The PDK used here is IHP SG13G2 with a modified .lib file: the timing, capacitance and power values were changed, while the .lef, .gds and wire RC files are unchanged. All results below are for the modified .lib, and differ from what the original PDK gives.

### src/rtl/ps2_host_tx.sv
// PS/2 host-to-device transmitter: inhibits the clock, issues request-to-send,
// shifts one command byte on device clocks and checks the device acknowledge.
module ps2_host_tx #(
   parameter int INHIBIT_CYCLES = 5000,
   parameter int SETUP_CYCLES   = 50,
   parameter int TIMEOUT_CYCLES = 1000000,
   parameter int SYNC_STAGES    = 2
) (
   input  logic       clk,
   input  logic       rst,
   input  logic [7:0] tx_data,
   input  logic       tx_valid,
   output logic       tx_ready,
   input  logic       ps2_clk_in,
   input  logic       ps2_data_in,
   output logic       ps2_clk_oe,
   output logic       ps2_data_oe,
   output logic       busy,
   output logic       done,
   output logic       ack_err,
   output logic       timeout
);

   localparam int CNT_MAX = (INHIBIT_CYCLES > TIMEOUT_CYCLES) ? INHIBIT_CYCLES : TIMEOUT_CYCLES;
   localparam int CNT_W   = $clog2(CNT_MAX + 1);

   localparam logic [2:0] S_IDLE      = 3'd0;
   localparam logic [2:0] S_INHIBIT   = 3'd1;
   localparam logic [2:0] S_SETUP     = 3'd2;
   localparam logic [2:0] S_SEND      = 3'd3;
   localparam logic [2:0] S_WAIT_IDLE = 3'd4;

   logic [SYNC_STAGES-1:0] clk_sync;
   logic [SYNC_STAGES-1:0] data_sync;
   logic                   clk_s;
   logic                   data_s;
   logic                   clk_prev;
   logic                   fall;
   logic [2:0]             state;
   logic [CNT_W-1:0]       cnt;
   logic [3:0]             bitcnt;
   logic [7:0]             sh;
   logic                   par;
   logic                   data_oe_r;
   logic                   ack_bad;
   logic                   tmo_hit;
   logic                   idle_ok;

   function automatic logic [CNT_W-1:0] sat_inc(input logic [CNT_W-1:0] v);
      return (v == CNT_W'(CNT_MAX)) ? v : v + 1'b1;
   endfunction

   // Synchronizers idle high so a reset never manufactures a falling edge.
   always_ff @(posedge clk or posedge rst) begin
      if (rst) begin
         clk_sync  <= '1;
         data_sync <= '1;
         clk_prev  <= 1'b1;
      end else begin
         clk_sync[0]  <= ps2_clk_in;
         data_sync[0] <= ps2_data_in;
         for (int i = 1; i < SYNC_STAGES; i++) begin
            clk_sync[i]  <= clk_sync[i-1];
            data_sync[i] <= data_sync[i-1];
         end
         clk_prev <= clk_s;
      end
   end

   assign clk_s  = clk_sync[SYNC_STAGES-1];
   assign data_s = data_sync[SYNC_STAGES-1];
   assign fall   = clk_prev & ~clk_s;

   assign tmo_hit = ((state == S_SEND) || (state == S_WAIT_IDLE)) &&
                    (cnt == CNT_W'(TIMEOUT_CYCLES));
   assign idle_ok = (state == S_WAIT_IDLE) && clk_s && data_s && !tmo_hit;

   always_ff @(posedge clk) begin
      if (state == S_IDLE && tx_valid) begin
         sh  <= tx_data;
         par <= ~^tx_data;
      end
   end

   always_ff @(posedge clk or posedge rst) begin
      if (rst) begin
         state     <= S_IDLE;
         cnt       <= '0;
         bitcnt    <= '0;
         data_oe_r <= 1'b0;
         ack_bad   <= 1'b0;
      end else begin
         case (state)
            S_IDLE: begin
               if (tx_valid) begin
                  cnt    <= '0;
                  bitcnt <= '0;
                  state  <= S_INHIBIT;
               end
            end
            S_INHIBIT: begin
               if (cnt == CNT_W'(INHIBIT_CYCLES - 1)) begin
                  cnt   <= '0;
                  state <= S_SETUP;
               end else begin
                  cnt <= sat_inc(cnt);
               end
            end
            S_SETUP: begin
               if (cnt == CNT_W'(SETUP_CYCLES - 1)) begin
                  cnt       <= '0;
                  bitcnt    <= '0;
                  data_oe_r <= 1'b1;
                  state     <= S_SEND;
               end else begin
                  cnt <= sat_inc(cnt);
               end
            end
            S_SEND: begin
               // Timeout wins over a falling edge arriving in the same cycle.
               if (tmo_hit) begin
                  cnt       <= '0;
                  data_oe_r <= 1'b0;
                  state     <= S_IDLE;
               end else if (fall) begin
                  cnt    <= '0;
                  bitcnt <= bitcnt + 4'd1;
                  if (bitcnt < 4'd8) begin
                     data_oe_r <= ~sh[bitcnt[2:0]];
                  end else if (bitcnt == 4'd8) begin
                     data_oe_r <= ~par;
                  end else if (bitcnt == 4'd9) begin
                     data_oe_r <= 1'b0;
                  end else begin
                     data_oe_r <= 1'b0;
                     ack_bad   <= data_s;
                     state     <= S_WAIT_IDLE;
                  end
               end else begin
                  cnt <= sat_inc(cnt);
               end
            end
            S_WAIT_IDLE: begin
               if (tmo_hit || (clk_s && data_s)) begin
                  cnt   <= '0;
                  state <= S_IDLE;
               end else begin
                  cnt <= sat_inc(cnt);
               end
            end
            default: state <= S_IDLE;
         endcase
      end
   end

   assign tx_ready    = (state == S_IDLE);
   assign busy        = (state != S_IDLE);
   assign ps2_clk_oe  = (state == S_INHIBIT) || (state == S_SETUP);
   assign ps2_data_oe = (state == S_SETUP) || ((state == S_SEND) && data_oe_r && !tmo_hit);
   assign done        = idle_ok && !ack_bad;
   assign ack_err     = idle_ok && ack_bad;
   assign timeout     = tmo_hit;

endmodule

### config.mk
export PLATFORM = ihp-sg13g2
export DESIGN_NAME = ps2_host_tx
export DESIGN_NICKNAME = d
export VERILOG_FILES = /design/src/rtl/ps2_host_tx.sv
export SDC_FILE = /design/constraint.sdc
export NUM_CORES = 1
export LEC_CHECK = 0
export CORE_ASPECT_RATIO = 0.6
export CORE_MARGIN = 24
export CORE_UTILIZATION = 55
export DETAILED_ROUTE_END_ITERATION = 10
export DONT_BUFFER_PORTS = 1
export LIB_FILES = /design/modified/sg13g2_stdcell_typ_1p20V_25C.lib
export PLACE_DENSITY = 0.7
export SETUP_SLACK_MARGIN = 0.1
export SLEW_MARGIN = 20
export SYNTH_ARGS = -nofsm -noshare
export SYNTH_HDL_FRONTEND = slang
export SYNTH_SLANG_ARGS = --single-unit
### constraint.sdc
create_clock -name clk -period 2.67 [get_ports clk]
set_clock_uncertainty 0.2 [all_clocks]
set_input_delay 0.1335 -clock clk [delete_from_list [all_inputs] [get_ports clk]]
set_output_delay 0.1335 -clock clk [all_outputs]
set_load 0.05 [all_outputs]
### ihp-sg13g2_excerpts/config.mk
# Some lines of ihp-sg13g2/config.mk
# A value set with ?= is a default, which the design's own settings replace.
export DONT_USE_CELLS += \
sg13g2_lgcp_1 \
sg13g2_sighold \
sg13g2_slgcp_1 \
sg13g2_dfrbp_2
export CORE_MARGIN ?= 17.5
export PLACE_DENSITY ?= 0.65
export MIN_ROUTING_LAYER    ?= Metal2
export MAX_ROUTING_LAYER    ?= Metal5
### ihp-sg13g2_excerpts/tech.lef
# Some lines of ihp-sg13g2/lef/sg13g2_tech.lef
LAYER Metal2
  TYPE ROUTING ;
  DIRECTION VERTICAL ;
  PITCH 0.48 ;
  WIDTH 0.20 ;
END Metal2
LAYER Metal3
  TYPE ROUTING ;
  DIRECTION HORIZONTAL ;
  PITCH 0.42 ;
  WIDTH 0.20 ;
END Metal3
LAYER Metal4
  TYPE ROUTING ;
  DIRECTION VERTICAL ;
  PITCH 0.48 ;
  WIDTH 0.20 ;
END Metal4
LAYER Metal5
  TYPE ROUTING ;
  DIRECTION HORIZONTAL ;
  PITCH 0.42 ;
  WIDTH 0.20 ;
END Metal5
# Some lines of ihp-sg13g2/lef/sg13g2_stdcell.lef
SITE CoreSite
  CLASS CORE ;
  SIZE 0.48 BY 3.78 ;
END CoreSite
### ihp-sg13g2_excerpts/setRC.tcl
# Some lines of ihp-sg13g2/setRC.tcl
# Resistance in kohm and capacitance in pF, per um of wire. Final timing uses extracted values instead.
set_layer_rc -layer Metal2 -resistance 2.53519E-03 -capacitance 1.69121E-04
set_layer_rc -layer Metal3 -resistance 1.54329E-03 -capacitance 1.82832E-04
set_layer_rc -layer Metal4 -resistance 6.31424E-04 -capacitance 1.66454E-04
set_layer_rc -layer Metal5 -resistance 6.84051E-04 -capacitance 8.57431E-05
set_wire_rc -signal -resistance 2.07259E-03 -capacitance 1.73072E-04
set_wire_rc -clock -resistance 2.48603E-03 -capacitance 1.44812E-04
### ihp-sg13g2_excerpts/modified/cells.lib
/* modified .lib (not the original values) */
/* An excerpt, not the whole library; the values are the modified ones that the flow read. Cells:
   for some kinds of gate, the type with the most instances after synthesis (run 1). Some cells of
   the worst setup path after layout (run 1) are included. Delay tables are given for some arcs of
   that path, cut to the rows and columns near its slews and loads. Where several tables fit an
   arc's edges, the slowest sets its delay; tables that set no delay on this path are left out.
   Further tables are examples, with their first few index points only. Other cells, attributes and
   tables are omitted. */
/* /design/modified/sg13g2_stdcell_typ_1p20V_25C.lib (modified) */
library (sg13g2_stdcell_typ_1p20V_25C) {
  delay_model : table_lookup;
  capacitive_load_unit (1,pf);
  leakage_power_unit : "1pW";
  time_unit : "1ns";
  voltage_unit : "1V";
  nom_voltage : 1.2;
  power_lut_template (POWER_7x7ds1) {
    variable_1 : input_transition_time;
    variable_2 : total_output_net_capacitance;
  }
  lu_table_template (TIMING_DELAY_7x7ds1) {
    variable_1 : input_net_transition;
    variable_2 : total_output_net_capacitance;
  }
  power_lut_template (passive_POWER_7x1ds1) {
    variable_1 : input_transition_time;
  }
  cell (sg13g2_a21oi_1) {
    area : 9.072;
    cell_leakage_power : 84.713;
    pin (Y) {
      direction : "output";
      function : "!((A1*A2)+B1)";
      max_capacitance : 0.3;
      timing () {
        related_pin : "A1";
        timing_sense : negative_unate;
        timing_type : combinational;
        cell_rise (TIMING_DELAY_7x7ds1) {
          index_1 ("0.0186, 0.0966, 0.174");
          index_2 ("0.001, 0.0234, 0.039");
          values ( \
            "0.0351826, 0.134027, 0.201552", \
            "0.0544859, 0.158371, 0.226214", \
            "0.0650524, 0.178839, 0.247545" \
          );
        }
      }
    }
    pin (A1) {
      direction : "input";
      capacitance : 0.00232072;
    }
    pin (A2) {
      direction : "input";
      capacitance : 0.00234811;
    }
    pin (B1) {
      direction : "input";
      capacitance : 0.00221628;
    }
  }
  cell (sg13g2_and2_1) {
    area : 9.072;
    cell_leakage_power : 125.225;
    pin (X) {
      direction : "output";
      function : "(A*B)";
      max_capacitance : 0.3;
      timing () {
        related_pin : "A";
        timing_sense : positive_unate;
        timing_type : combinational;
        cell_rise (TIMING_DELAY_7x7ds1) {
          index_1 ("0.0186, 0.0966");
          index_2 ("0.001, 0.0234");
          values ( \
            "0.051712, 0.105364", \
            "0.07682, 0.131231" \
          );
        }
      }
    }
    pin (A) {
      direction : "input";
      capacitance : 0.00223745;
    }
    pin (B) {
      direction : "input";
      capacitance : 0.00223179;
    }
  }
  cell (sg13g2_buf_1) {
    area : 7.2576;
    cell_leakage_power : 112.523;
    pin (X) {
      direction : "output";
      function : "A";
      max_capacitance : 0.3;
    }
    pin (A) {
      direction : "input";
      capacitance : 0.00210495;
    }
  }
  cell (sg13g2_dfrbpq_1) {
    area : 48.9888;
    cell_leakage_power : 321.625;
    pin (Q) {
      direction : "output";
      function : "IQ";
      max_capacitance : 0.3;
      timing () {
        related_pin : "CLK";
        timing_sense : non_unate;
        timing_type : rising_edge;
        cell_fall (TIMING_DELAY_7x7ds1) {
          index_1 ("0.0186, 0.0966");
          index_2 ("0.001, 0.0234, 0.039, 0.0648");
          values ( \
            "0.118799, 0.161021, 0.187673, 0.231661", \
            "0.147758, 0.190077, 0.216834, 0.2608" \
          );
        }
      }
    }
    pin (CLK) {
      direction : "input";
      capacitance : 0.00282507;
      internal_power () {
        rise_power (passive_POWER_7x1ds1) {
          index_1 ("0.0186, 0.0966");
          values ( \
            "0.010384, 0.0100209" \
          );
        }
      }
    }
    pin (D) {
      direction : "input";
      capacitance : 0.00144801;
    }
    pin (RESET_B) {
      direction : "input";
      capacitance : 0.00518839;
    }
    ff (IQ,IQN) {
      clear : "RESET_B'";
      clocked_on : "CLK";
      next_state : "D";
    }
  }
  cell (sg13g2_dlygate4sd3_1) {
    area : 16.3296;
    pin (X) {
      direction : "output";
      function : "A";
      max_capacitance : 0.3;
      timing () {
        related_pin : "A";
        timing_sense : positive_unate;
        timing_type : combinational;
        cell_fall (TIMING_DELAY_7x7ds1) {
          index_1 ("0.0186, 0.0966");
          index_2 ("0.001, 0.0234, 0.039");
          values ( \
            "0.326626, 0.397717, 0.433639", \
            "0.365888, 0.436957, 0.472408" \
          );
        }
      }
    }
    pin (A) {
      direction : "input";
      capacitance : 0.00139663;
    }
  }
  cell (sg13g2_inv_1) {
    area : 5.4432;
    cell_leakage_power : 65.5233;
    pin (Y) {
      direction : "output";
      function : "!(A)";
      max_capacitance : 0.3;
      timing () {
        related_pin : "A";
        timing_sense : negative_unate;
        timing_type : combinational;
        cell_rise (TIMING_DELAY_7x7ds1) {
          index_1 ("0.0186, 0.0966");
          index_2 ("0.001, 0.0234, 0.039");
          values ( \
            "0.0195365, 0.0806521, 0.12173", \
            "0.0378417, 0.12101, 0.163725" \
          );
        }
      }
    }
    pin (A) {
      direction : "input";
      capacitance : 0.00278143;
    }
  }
  cell (sg13g2_mux2_1) {
    area : 18.144;
    cell_leakage_power : 137.95;
    pin (X) {
      direction : "output";
      function : "(!S*A0)+(S*A1)";
      max_capacitance : 0.3;
      timing () {
        related_pin : "S";
        timing_sense : positive_unate;
        timing_type : combinational;
        when : "(!A0 * A1)";
        cell_fall (TIMING_DELAY_7x7ds1) {
          index_1 ("0.0186, 0.0966, 0.174, 0.3294");
          index_2 ("0.001, 0.0234, 0.039");
          values ( \
            "0.136371, 0.21937, 0.264834", \
            "0.174787, 0.258073, 0.304005", \
            "0.202467, 0.287448, 0.33364", \
            "0.24497, 0.334211, 0.38067" \
          );
        }
      }
    }
    pin (A0) {
      direction : "input";
      capacitance : 0.00211322;
    }
    pin (A1) {
      direction : "input";
      capacitance : 0.0021923;
    }
    pin (S) {
      direction : "input";
      capacitance : 0.00383824;
    }
  }
  cell (sg13g2_nand2_1) {
    area : 7.2576;
    cell_leakage_power : 76.3709;
    pin (Y) {
      direction : "output";
      function : "!(A*B)";
      max_capacitance : 0.3;
      timing () {
        related_pin : "B";
        timing_sense : negative_unate;
        timing_type : combinational;
        cell_fall (TIMING_DELAY_7x7ds1) {
          index_1 ("0.3294, 0.6408, 1.263");
          index_2 ("0.001, 0.0234");
          values ( \
            "0.0794065, 0.212924", \
            "0.100384, 0.281474", \
            "0.130192, 0.382826" \
          );
        }
      }
    }
    pin (A) {
      direction : "input";
      capacitance : 0.00242418;
    }
    pin (B) {
      direction : "input";
      capacitance : 0.00250162;
    }
  }
  cell (sg13g2_nor2_1) {
    area : 7.2576;
    cell_leakage_power : 92.0451;
    pin (Y) {
      direction : "output";
      function : "!(A+B)";
      max_capacitance : 0.3;
      internal_power () {
        related_pin : "B";
        rise_power (POWER_7x7ds1) {
          index_1 ("0.0186, 0.0966, 0.174");
          index_2 ("0.001, 0.0234");
          values ( \
            "0.00236173, 0.00280347", \
            "0.00227354, 0.00253567", \
            "0.00243646, 0.00251228" \
          );
        }
      }
    }
    pin (A) {
      direction : "input";
      capacitance : 0.00234132;
    }
    pin (B) {
      direction : "input";
      capacitance : 0.00224768;
    }
  }
  cell (sg13g2_nor3_1) {
    area : 9.072;
    pin (Y) {
      direction : "output";
      function : "!(A+B+C)";
      max_capacitance : 0.3;
      timing () {
        related_pin : "A";
        timing_sense : negative_unate;
        timing_type : combinational;
        cell_rise (TIMING_DELAY_7x7ds1) {
          index_1 ("0.0186, 0.0966");
          index_2 ("0.039, 0.0648, 0.108");
          values ( \
            "0.276135, 0.427144, 0.679963", \
            "0.294768, 0.446306, 0.699514" \
          );
        }
      }
    }
    pin (A) {
      direction : "input";
      capacitance : 0.00231845;
    }
    pin (B) {
      direction : "input";
      capacitance : 0.00232714;
    }
    pin (C) {
      direction : "input";
      capacitance : 0.00223205;
    }
  }
  cell (sg13g2_o21ai_1) {
    area : 9.072;
    cell_leakage_power : 112.71;
    pin (Y) {
      direction : "output";
      function : "!((A1+A2)*B1)";
      max_capacitance : 0.3;
      timing () {
        related_pin : "A1";
        timing_sense : negative_unate;
        timing_type : combinational;
        cell_rise (TIMING_DELAY_7x7ds1) {
          index_1 ("0.0186, 0.0966, 0.174");
          index_2 ("0.001, 0.0234, 0.039");
          values ( \
            "0.0835519, 0.279534, 0.41373", \
            "0.119185, 0.32004, 0.45459", \
            "0.142355, 0.354706, 0.489749" \
          );
        }
      }
    }
    pin (A1) {
      direction : "input";
      capacitance : 0.00276467;
    }
    pin (A2) {
      direction : "input";
      capacitance : 0.00273929;
    }
    pin (B1) {
      direction : "input";
      capacitance : 0.0026319;
    }
  }
  cell (sg13g2_or4_1) {
    area : 14.5152;
    cell_leakage_power : 105.493;
    pin (X) {
      direction : "output";
      function : "(A+B+C+D)";
      max_capacitance : 0.3;
      timing () {
        related_pin : "A";
        timing_sense : positive_unate;
        timing_type : combinational;
        cell_rise (TIMING_DELAY_7x7ds1) {
          index_1 ("0.0186, 0.0966");
          index_2 ("0.001, 0.0234");
          values ( \
            "0.0601195, 0.1221", \
            "0.0984607, 0.160305" \
          );
        }
      }
    }
    pin (A) {
      direction : "input";
      capacitance : 0.00284664;
    }
    pin (B) {
      direction : "input";
      capacitance : 0.00274687;
    }
    pin (C) {
      direction : "input";
      capacitance : 0.00271083;
    }
    pin (D) {
      direction : "input";
      capacitance : 0.00262052;
    }
  }
  cell (sg13g2_tiehi) {
    area : 7.2576;
    cell_leakage_power : 54.5821;
    pin (L_HI) {
      direction : "output";
      function : "1";
    }
  }
  cell (sg13g2_xnor2_1) {
    area : 14.5152;
    cell_leakage_power : 130.494;
    pin (Y) {
      direction : "output";
      function : "!(A^B)";
      max_capacitance : 0.3;
      timing () {
        related_pin : "A";
        timing_sense : non_unate;
        timing_type : combinational;
        cell_rise (TIMING_DELAY_7x7ds1) {
          index_1 ("0.0186, 0.0966, 0.174");
          index_2 ("0.001, 0.0234, 0.039");
          values ( \
            "0.0674512, 0.231155, 0.34267", \
            "0.101603, 0.271043, 0.38301", \
            "0.122819, 0.305495, 0.418429" \
          );
        }
      }
      internal_power () {
        related_pin : "B";
        rise_power (POWER_7x7ds1) {
          index_1 ("0.0186, 0.0966, 0.174");
          index_2 ("0.001, 0.0234, 0.039");
          values ( \
            "0.00628418, 0.00625806, 0.00611549", \
            "0.0060178, 0.00614234, 0.00611208", \
            "0.00602221, 0.00615336, 0.00610992" \
          );
        }
      }
    }
    pin (A) {
      direction : "input";
      capacitance : 0.00545314;
    }
    pin (B) {
      direction : "input";
      capacitance : 0.00493566;
    }
  }
}
# results with the modified .lib
* The excerpt's cells in the synthesized netlist (run 1)
** Instances and area
- dfrbpq_1 :: count 43, area of all instances 2106.5 um^2
- nor2_1 :: count 35, area of all instances 254.0 um^2
- nand2_1 :: count 20, area of all instances 145.2 um^2
- inv_1 :: count 19, area of all instances 103.4 um^2
- o21ai_1 :: count 15, area of all instances 136.1 um^2
- xnor2_1 :: count 14, area of all instances 203.2 um^2
- mux2_1 :: count 11, area of all instances 199.6 um^2
- a21oi_1 :: count 10, area of all instances 90.7 um^2
- nor3_1 :: count 10, area of all instances 90.7 um^2
- buf_1 :: count 8, area of all instances 58.1 um^2
- or4_1 :: count 3, area of all instances 43.5 um^2
- and2_1 :: count 3, area of all instances 27.2 um^2
- tiehi :: count 1, area of all instances 7.3 um^2
- other types (16) :: count 73, area of all instances 863.5 um^2
- total :: count 265, area of all instances 4329.0 um^2

* Worst setup path after layout (run 1), arc by arc
Extracted parasitics: loads include the wires, and delays are computed at the effective capacitance, not at the whole load.
** Launch
- Kind :: register -> register
- Launch clock arrival :: 0.2044 ns
** Arc by arc
- dfrbpq_1 :: pins CLK to Q, edges rise to fall, input wire delay 0.0000 ns, input slew 0.0402 ns, output load 0.0322 pF, cell delay 0.1837 ns
- nor3_1 :: pins A to Y, edges fall to rise, input wire delay 0.0005 ns, input slew 0.0802 ns, output load 0.0613 pF, cell delay 0.4210 ns
- nand2_1 :: pins B to Y, edges rise to fall, input wire delay 0.0001 ns, input slew 0.5197 ns, output load 0.0157 pF, cell delay 0.1990 ns
- mux2_1 :: pins S to X, edges fall to fall, input wire delay 0.0003 ns, input slew 0.1471 ns, output load 0.0022 pF, cell delay 0.1974 ns
- dlygate4sd3_1 :: pins A to X, edges fall to fall, input wire delay 0.0000 ns, input slew 0.0415 ns, output load 0.0054 pF, cell delay 0.3520 ns
** At the end point
- Arrival time :: 1.5584 ns
- Required time :: 2.5846 ns
- Setup slack :: 1.0262 ns

# results with the modified .lib
==> metrics.txt, run 1 <==
# TYPE chip_impl_metric gauge
chip_impl_metric{name="postSynthRegisterBits",unit=""} 43
chip_impl_metric{name="num-nets-final",unit=""} 317
chip_impl_info{name="synth.largest_area_cell",value="sg13g2_dfrbpq_1"} 1
chip_impl_metric{name="fanout_violations",unit=""} 0
chip_impl_metric{name="synthesis.area",unit="sq um"} 4330
chip_impl_info{name="hold_start",value="tx_valid"} 1
chip_impl_metric{name="clock_transition_time_at_the_flip_flop_clock_pins_of_the_worst_setup_and_hold_paths",unit="ps"} 40
chip_impl_metric{name="synth-warning-count",unit=""} 1
chip_impl_metric{name="drt-vias-per-instance",unit=""} 6.28
chip_impl_metric{name="tritoncts.num_buffers",unit=""} 9
chip_impl_metric{name="post_cts_resize_count",unit=""} 0
chip_impl_metric{name="clock.fmax",unit="GHz"} 0.608
chip_impl_metric{name="number_of_vias_after_detailed_routing",unit=""} 1929
chip_impl_metric{name="place_hpwl",unit="um"} 5850
chip_impl_info{name="critical_path.startpoint_type",value="register"} 1
chip_impl_metric{name="worstPathMaxFanout",unit=""} 7
chip_impl_metric{name="routedWlPerCell",unit="um"} 25.4
chip_impl_metric{name="ctsHtreeMaxLevel",unit=""} 3
chip_impl_metric{name="floorplan.die.height",unit="um"} 117
chip_impl_metric{name="synthCells",unit=""} 265
chip_impl_metric{name="die_area",unit="sq um"} 19000
chip_impl_metric{name="clk_path_buf_depth",unit=""} 2
chip_impl_info{name="maxUsedRoutingLayer",value="Metal4"} 1
chip_impl_metric{name="effective_utilization_at_floorplan",unit=""} 0.590
chip_impl_metric{name="core_region_area",unit="sq um"} 7340
chip_impl_metric{name="finalWeightedCongestion",unit=""} 0.486
chip_impl_metric{name="drt_iter0_drc",unit=""} 47
chip_impl_info{name="worstSetupEndpointType",value="register"} 1
chip_impl_metric{name="ant_nets",unit=""} 0
chip_impl_metric{name="worst_slew_margin_relative_to_its_limit",unit=""} 0.744
chip_impl_metric{name="metal4RoutedLength",unit="um"} 162
chip_impl_info{name="reg2reg_from",value="state[1]$_DFFE_PP0P_"} 1
chip_impl_metric{name="setup_total_negative_slack",unit="ps"} 0
chip_impl_info{name="layout_common_cells",value="sg13g2_dfrbpq_1, sg13g2_nor2_1, sg13g2_inv_1"} 1
chip_impl_metric{name="power.ir.vdd_worst",unit="uV"} 4010
chip_impl_metric{name="cp_data_arrival_time",unit="ps"} 1560
chip_impl_metric{name="timing.critical_path.slowest_cell_delay",unit="ps"} 420
chip_impl_info{name="cell_with_the_largest_stage_delay_on_the_worst_path",value="sg13g2_nor3_1"} 1
chip_impl_metric{name="worst_ep_required_time",unit="ps"} 2580
chip_impl_metric{name="synth_top_area_frac",unit=""} 0.487
chip_impl_metric{name="place_ws",unit="ps"} 1180
chip_impl_metric{name="multi_input_area",unit="sq um"} 2030
chip_impl_info{name="critPathLaunch",value="state[1]$_DFFE_PP0P_"} 1
chip_impl_metric{name="min_period_over_period",unit=""} 0.616
chip_impl_metric{name="post_synth_num_cell_types",unit=""} 29
chip_impl_metric{name="die_x",unit="um"} 163
chip_impl_metric{name="detailedRoute.firstPassIterationCount",unit=""} 4
chip_impl_info{name="clockRootBuffer",value="sg13g2_buf_4"} 1
chip_impl_metric{name="whs",unit="ps"} 18.4
chip_impl_info{name="critical_path_class",value="reg -> reg"} 1
chip_impl_metric{name="port_buffers",unit=""} 0
chip_impl_metric{name="grt_antenna_before_repair",unit=""} 0
chip_impl_metric{name="detail_route.wirelength.metal2",unit="um"} 3470
chip_impl_metric{name="tritoncts_num_sinks",unit=""} 43
chip_impl_info{name="min-delay-path-class",value="in -> reg"} 1
chip_impl_metric{name="finalPower",unit="W"} 0.00189
chip_impl_metric{name="report.final.hold_viol_count",unit=""} 0
chip_impl_info{name="synth_ff_type",value="sg13g2_dfrbpq_1"} 1
chip_impl_metric{name="max_slew.worst_pin.slew",unit="ps"} 642
chip_impl_metric{name="leakage",unit="nW"} 163
chip_impl_metric{name="num-fill-cells",unit=""} 359
chip_impl_metric{name="clkLatencyLatePin",unit="ps"} 210
chip_impl_metric{name="first_global_vias",unit=""} 2036
chip_impl_metric{name="synth_sequential_area_ratio",unit=""} 0.487
chip_impl_info{name="synthTopCellsByArea",value="sg13g2_dfrbpq_1, sg13g2_nor2_1, sg13g2_xnor2_1, sg13g2_mux2_1, sg13g2_xor2_1"} 1
chip_impl_metric{name="post_synth.cell_area_avg",unit="sq um"} 16.3
chip_impl_metric{name="globalRouteOverflowTotal",unit=""} 0
chip_impl_metric{name="num_rows",unit=""} 17
chip_impl_metric{name="reg2reg_slack",unit="ps"} 1030
chip_impl_metric{name="final.min_clock_period",unit="ps"} 1640
chip_impl_metric{name="setup_slack",unit="ps"} 1030
chip_impl_metric{name="routed_wl",unit="um"} 7790
chip_impl_info{name="commonest_non_fill_non_tap_cell_in_the_layout",value="sg13g2_dfrbpq_1"} 1
chip_impl_metric{name="remaining_drc_errors",unit=""} 0
chip_impl_info{name="run_status",value="finished, final reports clean"} 1
chip_impl_metric{name="total_area_of_sequential_cells",unit="sq um"} 2110
chip_impl_metric{name="well_tap_count",unit=""} 0
chip_impl_metric{name="drv.max_cap_violation_count",unit=""} 0
chip_impl_metric{name="pwr_density_cell",unit="nW/um^2"} 391
chip_impl_metric{name="area_delta_synth_final",unit="%"} 11.5
chip_impl_metric{name="grt_max_degree",unit=""} 9
chip_impl_metric{name="wire_length_of_the_first_global_routing_pass",unit="um"} 12600
chip_impl_info{name="timing.critical_path.cells",value="nor3_1 -> nand2_1 -> mux2_1 -> dlygate4sd3_1"} 1
chip_impl_info{name="tritoncts",value="done"} 1
chip_impl_metric{name="setup_viol",unit=""} 0
chip_impl_metric{name="routed-wl-metal3",unit="um"} 4160
chip_impl_metric{name="drive_gt1_frac",unit=""} 0.0326
chip_impl_metric{name="final_max_slew_viols",unit=""} 0
chip_impl_metric{name="antenna_diode_instance_count",unit=""} 0
chip_impl_metric{name="floorplan.io_pins",unit=""} 20
chip_impl_metric{name="grt.total_usage",unit=""} 0.0584
chip_impl_info{name="grt_setup_unrepaired",value="no"} 1
[registers in the layout, indices dropped and copies added, names as in the netlist, 2 cells and up]
register and cells:
cnt 20, sh 8, bitcnt 4, state 3
clk_sync 2, data_sync 2
[final timing paths]
path                                          end  cells past startpoint
setup / recovery                  sh[0]$_DFFE_PP_                      4
hold / removal                 cnt[0]$_DFFE_PP0P_                      3
setup reg to reg                  sh[0]$_DFFE_PP_                      4
hold reg to reg                     par$_DFFE_PP_                      2
max in group asynchronous   bitcnt[3]$_DFFE_PP0P_                      4
min in group asynchronous  data_sync[0]$_DFF_PP1_                      2
[critical path, delay by kind of cell (launching register included)]
family	cells	cell delay [ps]
and+or+nand+nor	2	620
buffers and inverters	1	350
muxes	1	200
DFF	1	180
[layer usage]
| layer | global-route usage | vias to the layer above |
|---|---|---|
| Metal5 | 0 | - |
| Metal4 | 0 | 0 |
| Metal3 | 0.113 | 41 |
| Metal2 | 0.121 | 872 |
| Metal1 | - | 1016 |
[power breakdown]
| part | switching (W) | internal, W | total [W] |
|---|---|---|---|
| Clock | 0.000155 | 0.000101 | 0.000255 |
| Combinational | 0.000348 | 0.000237 | 0.000585 |
| Sequential | 0.0000607 | 0.000985 | 0.00105 |
[cell usage after synthesis, types with 2 or more instances]
library cell / instances
sg13g2_dfrbpq_1: 43
sg13g2_nor2_1: 35
sg13g2_nand2_1: 20
sg13g2_inv_1: 19
sg13g2_o21ai_1: 15
sg13g2_xnor2_1: 14
sg13g2_nand3_1: 12
sg13g2_nor4_1: 12
sg13g2_xor2_1: 12
sg13g2_mux2_1: 11
sg13g2_a21oi_1: 10
sg13g2_nor3_1: 10
sg13g2_nand4_1: 9
sg13g2_buf_1: 8
sg13g2_nand2b_1: 7
sg13g2_a21o_1: 3
sg13g2_a22oi_1: 3
sg13g2_and2_1: 3
sg13g2_nor2b_1: 3
sg13g2_or2_1: 3
sg13g2_or4_1: 3
sg13g2_and3_1: 2
sg13g2_nand3b_1: 2
[what timing repair did]
item,CTS,global route
hold endpoints to repair,19,0
hold buffers,17,0
setup buffers,0,0
[kinds of logic after synthesis]
family | after synthesis | synth area share
compound gates | 32 | 0.0721
xor+xnor | 26 | 0.0872
buf+inv | 28 | 0.0428
flops | 43 | 0.487
mux | 12 | 0.0549
other cells | 1 | 0.00168
simple gates | 123 | 0.255
[area by class of cell]
type,instances,area share
timing repair buffer,29,0.0755
clock inverter,5,0.00564
multi-input combinational,193,0.421
inverter,19,0.0214
clock buffer,9,0.0271
sequential,43,0.436
tie,9,0.0135
[metrics by stage]
stage,cell area (sq um),utilization,std cells
3_3_place_gp,4390,0.598,276
5_1_grt,4830,0.658,307
3_5_place_dp,4390,0.598,276
2_1_floorplan,4390,-,273
4_1_cts,4830,0.658,307
6_report,4830,0.658,307
Power figures use the tool's default switching activity.
==> run 2, diff against run 1 <==
clock period = 1.6 ns   (was 2.67 ns; I/O delays follow)
# results with the modified .lib
==> metrics.txt, run 2 (same netlist as run 1, synthesis figures left out) <==
# TYPE chip_impl_metric gauge
chip_impl_info{name="biggestRegsByFlops",value="cnt x20, sh x8, bitcnt x4"} 1
chip_impl_metric{name="power.ir.vdd_worst",unit="uV"} 8570
chip_impl_metric{name="port_buffers",unit=""} 0
chip_impl_metric{name="grt_antenna_before_repair",unit=""} 0
chip_impl_metric{name="metal4RoutedLength",unit="um"} 175
chip_impl_metric{name="setup_total_negative_slack",unit="ps"} 0
chip_impl_metric{name="area_delta_synth_final",unit="%"} 14.4
chip_impl_metric{name="wire_length_of_the_first_global_routing_pass",unit="um"} 13200
chip_impl_metric{name="ant_nets",unit=""} 0
chip_impl_metric{name="grt_max_degree",unit=""} 9
chip_impl_info{name="min-delay-path-class",value="reg -> reg"} 1
chip_impl_metric{name="globalRouteOverflowTotal",unit=""} 0
chip_impl_metric{name="finalWeightedCongestion",unit=""} 0.483
chip_impl_info{name="tritoncts",value="done"} 1
chip_impl_metric{name="drive_gt1_frac",unit=""} 0.0564
chip_impl_metric{name="report.final.hold_viol_count",unit=""} 0
chip_impl_metric{name="pwr_density_cell",unit="nW/um^2"} 640
chip_impl_metric{name="drt_iter0_drc",unit=""} 100
chip_impl_metric{name="min_period_over_period",unit=""} 0.878
chip_impl_metric{name="cp_data_arrival_time",unit="ps"} 1130
chip_impl_metric{name="share_comb_of_total_power",unit=""} 0.322
chip_impl_metric{name="drv.max_cap_violation_count",unit=""} 0
chip_impl_metric{name="floorplan.die.height",unit="um"} 117
chip_impl_metric{name="power_switching",unit="W"} 0.000944
chip_impl_metric{name="tritoncts_num_sinks",unit=""} 43
chip_impl_metric{name="worstPathMaxFanout",unit=""} 8
chip_impl_info{name="critical_path_class",value="reg -> out"} 1
chip_impl_metric{name="pwr-share-seq",unit=""} 0.550
chip_impl_metric{name="num_rows",unit=""} 17
chip_impl_metric{name="fanout_violations",unit=""} 0
chip_impl_metric{name="clock_transition_time_at_the_flip_flop_clock_pins_of_the_worst_setup_and_hold_paths",unit="ps"} 40
chip_impl_metric{name="final_max_slew_viols",unit=""} 0
chip_impl_metric{name="max_slew.worst_pin.slew",unit="ps"} 332
chip_impl_metric{name="final.min_clock_period",unit="ps"} 1410
chip_impl_metric{name="clkLatencyLatePin",unit="ps"} 210
chip_impl_metric{name="whs",unit="ps"} 36.9
chip_impl_metric{name="detailedRoute.firstPassIterationCount",unit=""} 4
chip_impl_info{name="run_status",value="finished, final reports clean"} 1
chip_impl_metric{name="num-nets-final",unit=""} 329
chip_impl_info{name="commonest_non_fill_non_tap_cell_in_the_layout",value="sg13g2_dfrbpq_1"} 1
chip_impl_metric{name="die_area",unit="sq um"} 19000
chip_impl_metric{name="setup_viol",unit=""} 0
chip_impl_metric{name="effective_utilization_at_floorplan",unit=""} 0.590
chip_impl_metric{name="place_hpwl",unit="um"} 6040
chip_impl_metric{name="cellInternalPower",unit="W"} 0.00223
chip_impl_metric{name="routed_wl",unit="um"} 8040
chip_impl_metric{name="detail_route.wirelength.metal2",unit="um"} 3500
chip_impl_metric{name="worst_ep_required_time",unit="ps"} 1320
chip_impl_metric{name="clock.fmax",unit="GHz"} 0.711
chip_impl_metric{name="leakage",unit="nW"} 154
chip_impl_metric{name="number_of_vias_after_detailed_routing",unit=""} 1978
chip_impl_metric{name="largest_register_ffs",unit=""} 20
chip_impl_info{name="layout_common_cells",value="sg13g2_dfrbpq_1, sg13g2_nor2_1, sg13g2_inv_1"} 1
chip_impl_metric{name="switching_share",unit=""} 0.298
chip_impl_metric{name="clk_path_buf_depth",unit=""} 2
chip_impl_metric{name="routedWlPerCell",unit="um"} 25.2
chip_impl_metric{name="dp_cells",unit=""} 285
chip_impl_info{name="worstSetupEndpointType",value="output port"} 1
chip_impl_metric{name="first_global_vias",unit=""} 2189
chip_impl_metric{name="routed-wl-metal3",unit="um"} 4300
chip_impl_metric{name="p_clk_frac",unit=""} 0.128
chip_impl_metric{name="floorplan.io_pins",unit=""} 20
chip_impl_info{name="critical_path.startpoint_type",value="register"} 1
chip_impl_metric{name="grt.total_usage",unit=""} 0.0616
chip_impl_metric{name="worst_slew_margin_relative_to_its_limit",unit=""} 0.868
chip_impl_metric{name="die_x",unit="um"} 163
chip_impl_metric{name="well_tap_count",unit=""} 0
chip_impl_info{name="clockRootBuffer",value="sg13g2_buf_4"} 1
chip_impl_metric{name="antenna_diode_instance_count",unit=""} 0
chip_impl_info{name="largest_register",value="cnt"} 1
chip_impl_metric{name="drt-vias-per-instance",unit=""} 6.20
chip_impl_metric{name="tritoncts.num_buffers",unit=""} 9
chip_impl_metric{name="ctsHtreeMaxLevel",unit=""} 3
chip_impl_info{name="grt_setup_unrepaired",value="yes"} 1
chip_impl_metric{name="final_cells",unit=""} 319
chip_impl_metric{name="remaining_drc_errors",unit=""} 0
chip_impl_metric{name="core_region_area",unit="sq um"} 7340
==> run 2: cell count changes in the layout (fill, tap and decap cells not counted) <==
cell           delta
sg13g2_buf_2      +5
sg13g2_nor4_1     -2
sg13g2_buf_1      +7
sg13g2_nor3_2     +1
sg13g2_nor4_2     +2
sg13g2_nor3_1     -1
==> run 2: routing by layer <==
| metal | track usage | share of wire | vias up |
|---|---|---|---|
| Metal1 | - | - | 1038 |
| Metal2 | 0.127 | 0.44 | 894 |
| Metal3 | 0.119 | 0.53 | 41 |
| Metal4 | 0 | 0.022 | 5 |
| Metal5 | 0 | 0.0076 | - |
==> run 2: metrics by stage <==
stage	instance area [sq um]	power, W	util	setup WS (ps)
3_3_place_gp	4460	0.00269	0.607	199
6_report	4950	0.00317	0.675	195
2_1_floorplan	4390	0.00247	-	212
3_5_place_dp	4460	0.00270	0.607	176
5_1_grt	4950	0.00337	0.675	96.9
4_1_cts	4900	0.00316	0.667	111
==> run 2: final timing paths <==
check	from	end	slack (ps)	cells past startpoint
worst min-delay path	par$_DFFE_PP_	par$_DFFE_PP_	40	2
max in group asynchronous	rst	cnt[8]$_DFFE_PP0P_	560	4
worst min register to register	par$_DFFE_PP_	par$_DFFE_PP_	40	2
worst max register to register	cnt[1]$_DFFE_PP0P_	state[1]$_DFFE_PP0P_	250	7
worst max-delay path	cnt[1]$_DFFE_PP0P_	ack_err	190	7
min in group asynchronous	rst	cnt[18]$_DFFE_PP0P_	210	2
==> run 2: worst max-delay path, cell delays in order (launching register included) <==
cell and delay, ps:
sg13g2_dfrbpq_1 160, sg13g2_nor4_1 100, sg13g2_nand3b_1 140, sg13g2_or4_1 220, sg13g2_buf_2 100, sg13g2_nand2b_1 50
sg13g2_nor4_1 30, sg13g2_buf_2 130
==> run 2: cell type report <==
cell class | count | area (sq um)
multi-input combinational | 193 | 2060
clock inverter | 5 | 27.2
sequential | 43 | 2110
fill | 374 | 2390
clock buffer | 9 | 131
tie | 9 | 65.3
inverter | 19 | 103
timing repair buffer | 41 | 461
==> run 2: what timing repair did <==
item / 4_1_cts / 5_1_grt
hold endpoints to repair: 25 / 0
pin swaps: 0 / 2
hold buffers: 17 / 0
cloned: 0 / 0
setup buffers: 0 / 3
endpoints found under the setup margin: 3 / 12
resized for setup: 3 / 4
==> run 2: power groups by stage <==
stage / Sequential [W] / Clock [W] / Combinational (W)
6_report: 0.00174 / 0.000406 / 0.00102
5_1_grt: 0.00176 / 0.000471 / 0.00113
4_1_cts: 0.00174 / 0.000424 / 0.000991
3_5_place_dp: 0.00176 / 0 / 0.000942
3_3_place_gp: 0.00176 / 0 / 0.000931
2_1_floorplan: 0.00171 / 0 / 0.000764
==> run 3, diff against run 2 <==
==> constraint.sdc (replaced) <==
create_clock -name clk -period 1.6 [get_ports clk]
set_clock_uncertainty 0.2 [all_clocks]
set_input_delay 0.48 -clock clk [delete_from_list [all_inputs] [get_ports clk]]
set_output_delay 0.48 -clock clk [all_outputs]
set_load 0.05 [all_outputs]
# results with the modified .lib
==> metrics.txt, run 3 (same netlist as run 1, synthesis figures left out) <==
# TYPE chip_impl_metric gauge
chip_impl_metric{name="die_area",unit="sq um"} 19000
chip_impl_metric{name="routed_wl",unit="um"} 8340
chip_impl_metric{name="worst_ep_required_time",unit="ps"} 920
chip_impl_info{name="run_status",value="complete, but fails checks"} 1
chip_impl_metric{name="place_ws",unit="ps"} 57.8
chip_impl_metric{name="fanout_violations",unit=""} 0
chip_impl_info{name="min-delay-path-class",value="reg -> reg"} 1
chip_impl_metric{name="well_tap_count",unit=""} 0
chip_impl_info{name="critical_path_class",value="reg -> out"} 1
chip_impl_metric{name="depth_of_the_critical_timing_path_with_buffers_and_inverters_included",unit=""} 6
chip_impl_metric{name="drive_gt1_frac",unit=""} 0.147
chip_impl_metric{name="tritoncts_num_sinks",unit=""} 43
chip_impl_metric{name="cp_data_arrival_time",unit="ps"} 980
chip_impl_info{name="violations",value="setup timing"} 1
chip_impl_metric{name="utilization",unit=""} 0.690
chip_impl_metric{name="wire_length_of_the_first_global_routing_pass",unit="um"} 13200
chip_impl_metric{name="finalWeightedCongestion",unit=""} 0.483
chip_impl_metric{name="detailedRoute.firstPassIterationCount",unit=""} 4
chip_impl_metric{name="pwr_density_cell",unit="nW/um^2"} 637
chip_impl_metric{name="first_global_vias",unit=""} 2089
chip_impl_metric{name="setup_viol",unit=""} 4
chip_impl_metric{name="dp_cells",unit=""} 292
chip_impl_info{name="grt_setup_unrepaired",value="yes"} 1
chip_impl_info{name="clockRootBuffer",value="sg13g2_buf_4"} 1
chip_impl_metric{name="ant_nets",unit=""} 0
chip_impl_metric{name="timing.critical_path.slowest_cell_delay",unit="ps"} 230
chip_impl_metric{name="area_delta_synth_final",unit="%"} 17.0
chip_impl_metric{name="port_buffers",unit=""} 0
chip_impl_metric{name="max_slew.worst_pin.slew",unit="ps"} 362
chip_impl_metric{name="final_max_slew_viols",unit=""} 0
chip_impl_metric{name="grt_util_metal3",unit=""} 0.120
chip_impl_metric{name="clk_path_buf_depth",unit=""} 2
chip_impl_metric{name="power.ir.vdd_worst",unit="uV"} 9780
chip_impl_metric{name="leakage",unit="nW"} 153
chip_impl_metric{name="antenna_diode_instance_count",unit=""} 0
chip_impl_info{name="commonest_non_fill_non_tap_cell_in_the_layout",value="sg13g2_dfrbpq_1"} 1
chip_impl_info{name="layout_common_cells",value="sg13g2_dfrbpq_1, sg13g2_nor2_1, sg13g2_inv_1, sg13g2_buf_1, sg13g2_nand2_1"} 1
chip_impl_metric{name="grt_antenna_before_repair",unit=""} 0
chip_impl_metric{name="placedInstanceArea",unit="sq um"} 4590
chip_impl_info{name="cell_with_the_largest_stage_delay_on_the_worst_path",value="sg13g2_or4_1"} 1
chip_impl_metric{name="metal2_usage",unit=""} 0.129
chip_impl_metric{name="remaining_drc_errors",unit=""} 0
chip_impl_metric{name="min_period_over_period",unit=""} 1.04
chip_impl_metric{name="setup_slack",unit="ps"} -60.8
chip_impl_metric{name="worst_slew_margin_relative_to_its_limit",unit=""} 0.855
chip_impl_metric{name="ctsHtreeMaxLevel",unit=""} 3
chip_impl_metric{name="whs_path_depth",unit=""} 2
chip_impl_metric{name="whs",unit="ps"} 43.0
chip_impl_metric{name="clock_transition_time_at_the_flip_flop_clock_pins_of_the_worst_setup_and_hold_paths",unit="ps"} 40
chip_impl_metric{name="fin_area",unit="sq um"} 5060
chip_impl_metric{name="floorplan.io_pins",unit=""} 20
chip_impl_metric{name="number_of_vias_after_detailed_routing",unit=""} 2004
chip_impl_metric{name="critical_path_buf_inv_count",unit=""} 1
chip_impl_metric{name="tritoncts.num_buffers",unit=""} 9
chip_impl_metric{name="grt_max_degree",unit=""} 9
chip_impl_info{name="worstSetupEndpointType",value="output port"} 1
chip_impl_metric{name="final_cells",unit=""} 319
chip_impl_info{name="tritoncts",value="done"} 1
chip_impl_metric{name="grt.total_usage",unit=""} 0.0622
chip_impl_info{name="biggestRegsByFlops",value="cnt x20, sh x8, bitcnt x4"} 1
chip_impl_metric{name="globalRouteOverflowTotal",unit=""} 0
chip_impl_metric{name="routedWlPerCell",unit="um"} 26.2
chip_impl_metric{name="final.min_clock_period",unit="ps"} 1660
chip_impl_metric{name="floorplan.die.height",unit="um"} 117
chip_impl_metric{name="worstPathMaxFanout",unit=""} 5
chip_impl_metric{name="largest_register_ffs",unit=""} 20
chip_impl_metric{name="place_hpwl",unit="um"} 6080
chip_impl_metric{name="clkLatencyLatePin",unit="ps"} 210
chip_impl_metric{name="clock.fmax",unit="GHz"} 0.602
chip_impl_metric{name="core_region_area",unit="sq um"} 7340
chip_impl_info{name="global_route.peak_usage_layer",value="Metal2"} 1
chip_impl_metric{name="drt_iter0_drc",unit=""} 141
chip_impl_metric{name="num-nets-final",unit=""} 329
chip_impl_metric{name="effective_utilization_at_floorplan",unit=""} 0.590
chip_impl_info{name="critPathTopFamily",value="simple AND/OR/NAND/NOR gates"} 1
chip_impl_info{name="critical_path.startpoint_type",value="register"} 1
chip_impl_metric{name="drv.max_cap_violation_count",unit=""} 0
chip_impl_info{name="largest_register",value="cnt"} 1
chip_impl_metric{name="die_x",unit="um"} 163
chip_impl_metric{name="num_rows",unit=""} 17
chip_impl_metric{name="report.final.hold_viol_count",unit=""} 0
chip_impl_info{name="timing.critical_path.cells",value="nor3_2 -> nand3_1 -> or4_1 -> buf_2 -> a21oi_2 -> nor2_2"} 1
chip_impl_metric{name="worst_r2r_path_depth",unit=""} 8
chip_impl_metric{name="global_route.usage.metal4",unit=""} 0
chip_impl_metric{name="drt-vias-per-instance",unit=""} 6.28
-- run 3: changes by cell type in the layout (fill, tap and decap cells not counted), sizes merged --
cell / change
dlygate4sd3: -14
buf: +14
-- run 3: power breakdown --
group,switching [W],internal [W]
clock network,0.000251,0.000168
registers,0.000107,0.00165
logic,0.000626,0.000421
total,0.000985,0.00224
-- run 3: final timing paths --
kind / from / end / slack [ps]
max in group asynchronous: rst / cnt[6]$_DFFE_PP0P_ / 630
worst min register to register: par$_DFFE_PP_ / par$_DFFE_PP_ / 40
min in group asynchronous: rst / clk_sync[0]$_DFF_PP1_ / 300
worst max register to register: cnt[10]$_DFFE_PP0P_ / state[1]$_DFFE_PP0P_ / 90
worst min-delay path: par$_DFFE_PP_ / par$_DFFE_PP_ / 40
worst max-delay path: cnt[10]$_DFFE_PP0P_ / ps2_data_oe / -60
-- run 3: per-layer routing --
| metal | vias to the layer above | wire length, um |
|---|---|---|
| Metal1 | 1041 | - |
| Metal2 | 912 | 3690 |
| Metal3 | 49 | 4410 |
| Metal4 | 2 | 208 |
| Metal5 | - | 34 |
-- run 3: worst register-to-register path, delay by kind of cell, from the launching register on --
| kind | cells | stage delay (ps) |
|---|---|---|
| buf+inv | 2 | 130 |
| flops | 1 | 160 |
| mux | 1 | 250 |
| simple gates | 5 | 670 |
-- run 3: timing repair --
action,in CTS,in global routing
gates resized for setup,6,25
hold endpoints to repair,3,0
setup buffers,7,3
pin swaps,5,7
hold buffers,3,0
setup endpoints to repair,4,23
-- run 3: metrics by stage --
step           TNS (ps)  total power, W
2_1_floorplan     -3.67         0.00248
3_3_place_gp          0         0.00271
3_5_place_dp          0         0.00272
4_1_cts            -221         0.00316
5_1_grt            -568         0.00342
6_report           -192         0.00323
-- run 3: area by class of cell --
cell class | instances | area, sq um
fill | 351 | 2280
multi-input combinational | 193 | 2140
sequential | 43 | 2120
timing repair buffer | 41 | 479
clock buffer | 9 | 131
inverter | 19 | 103
tie | 9 | 65.3
clock inverter | 5 | 27.2
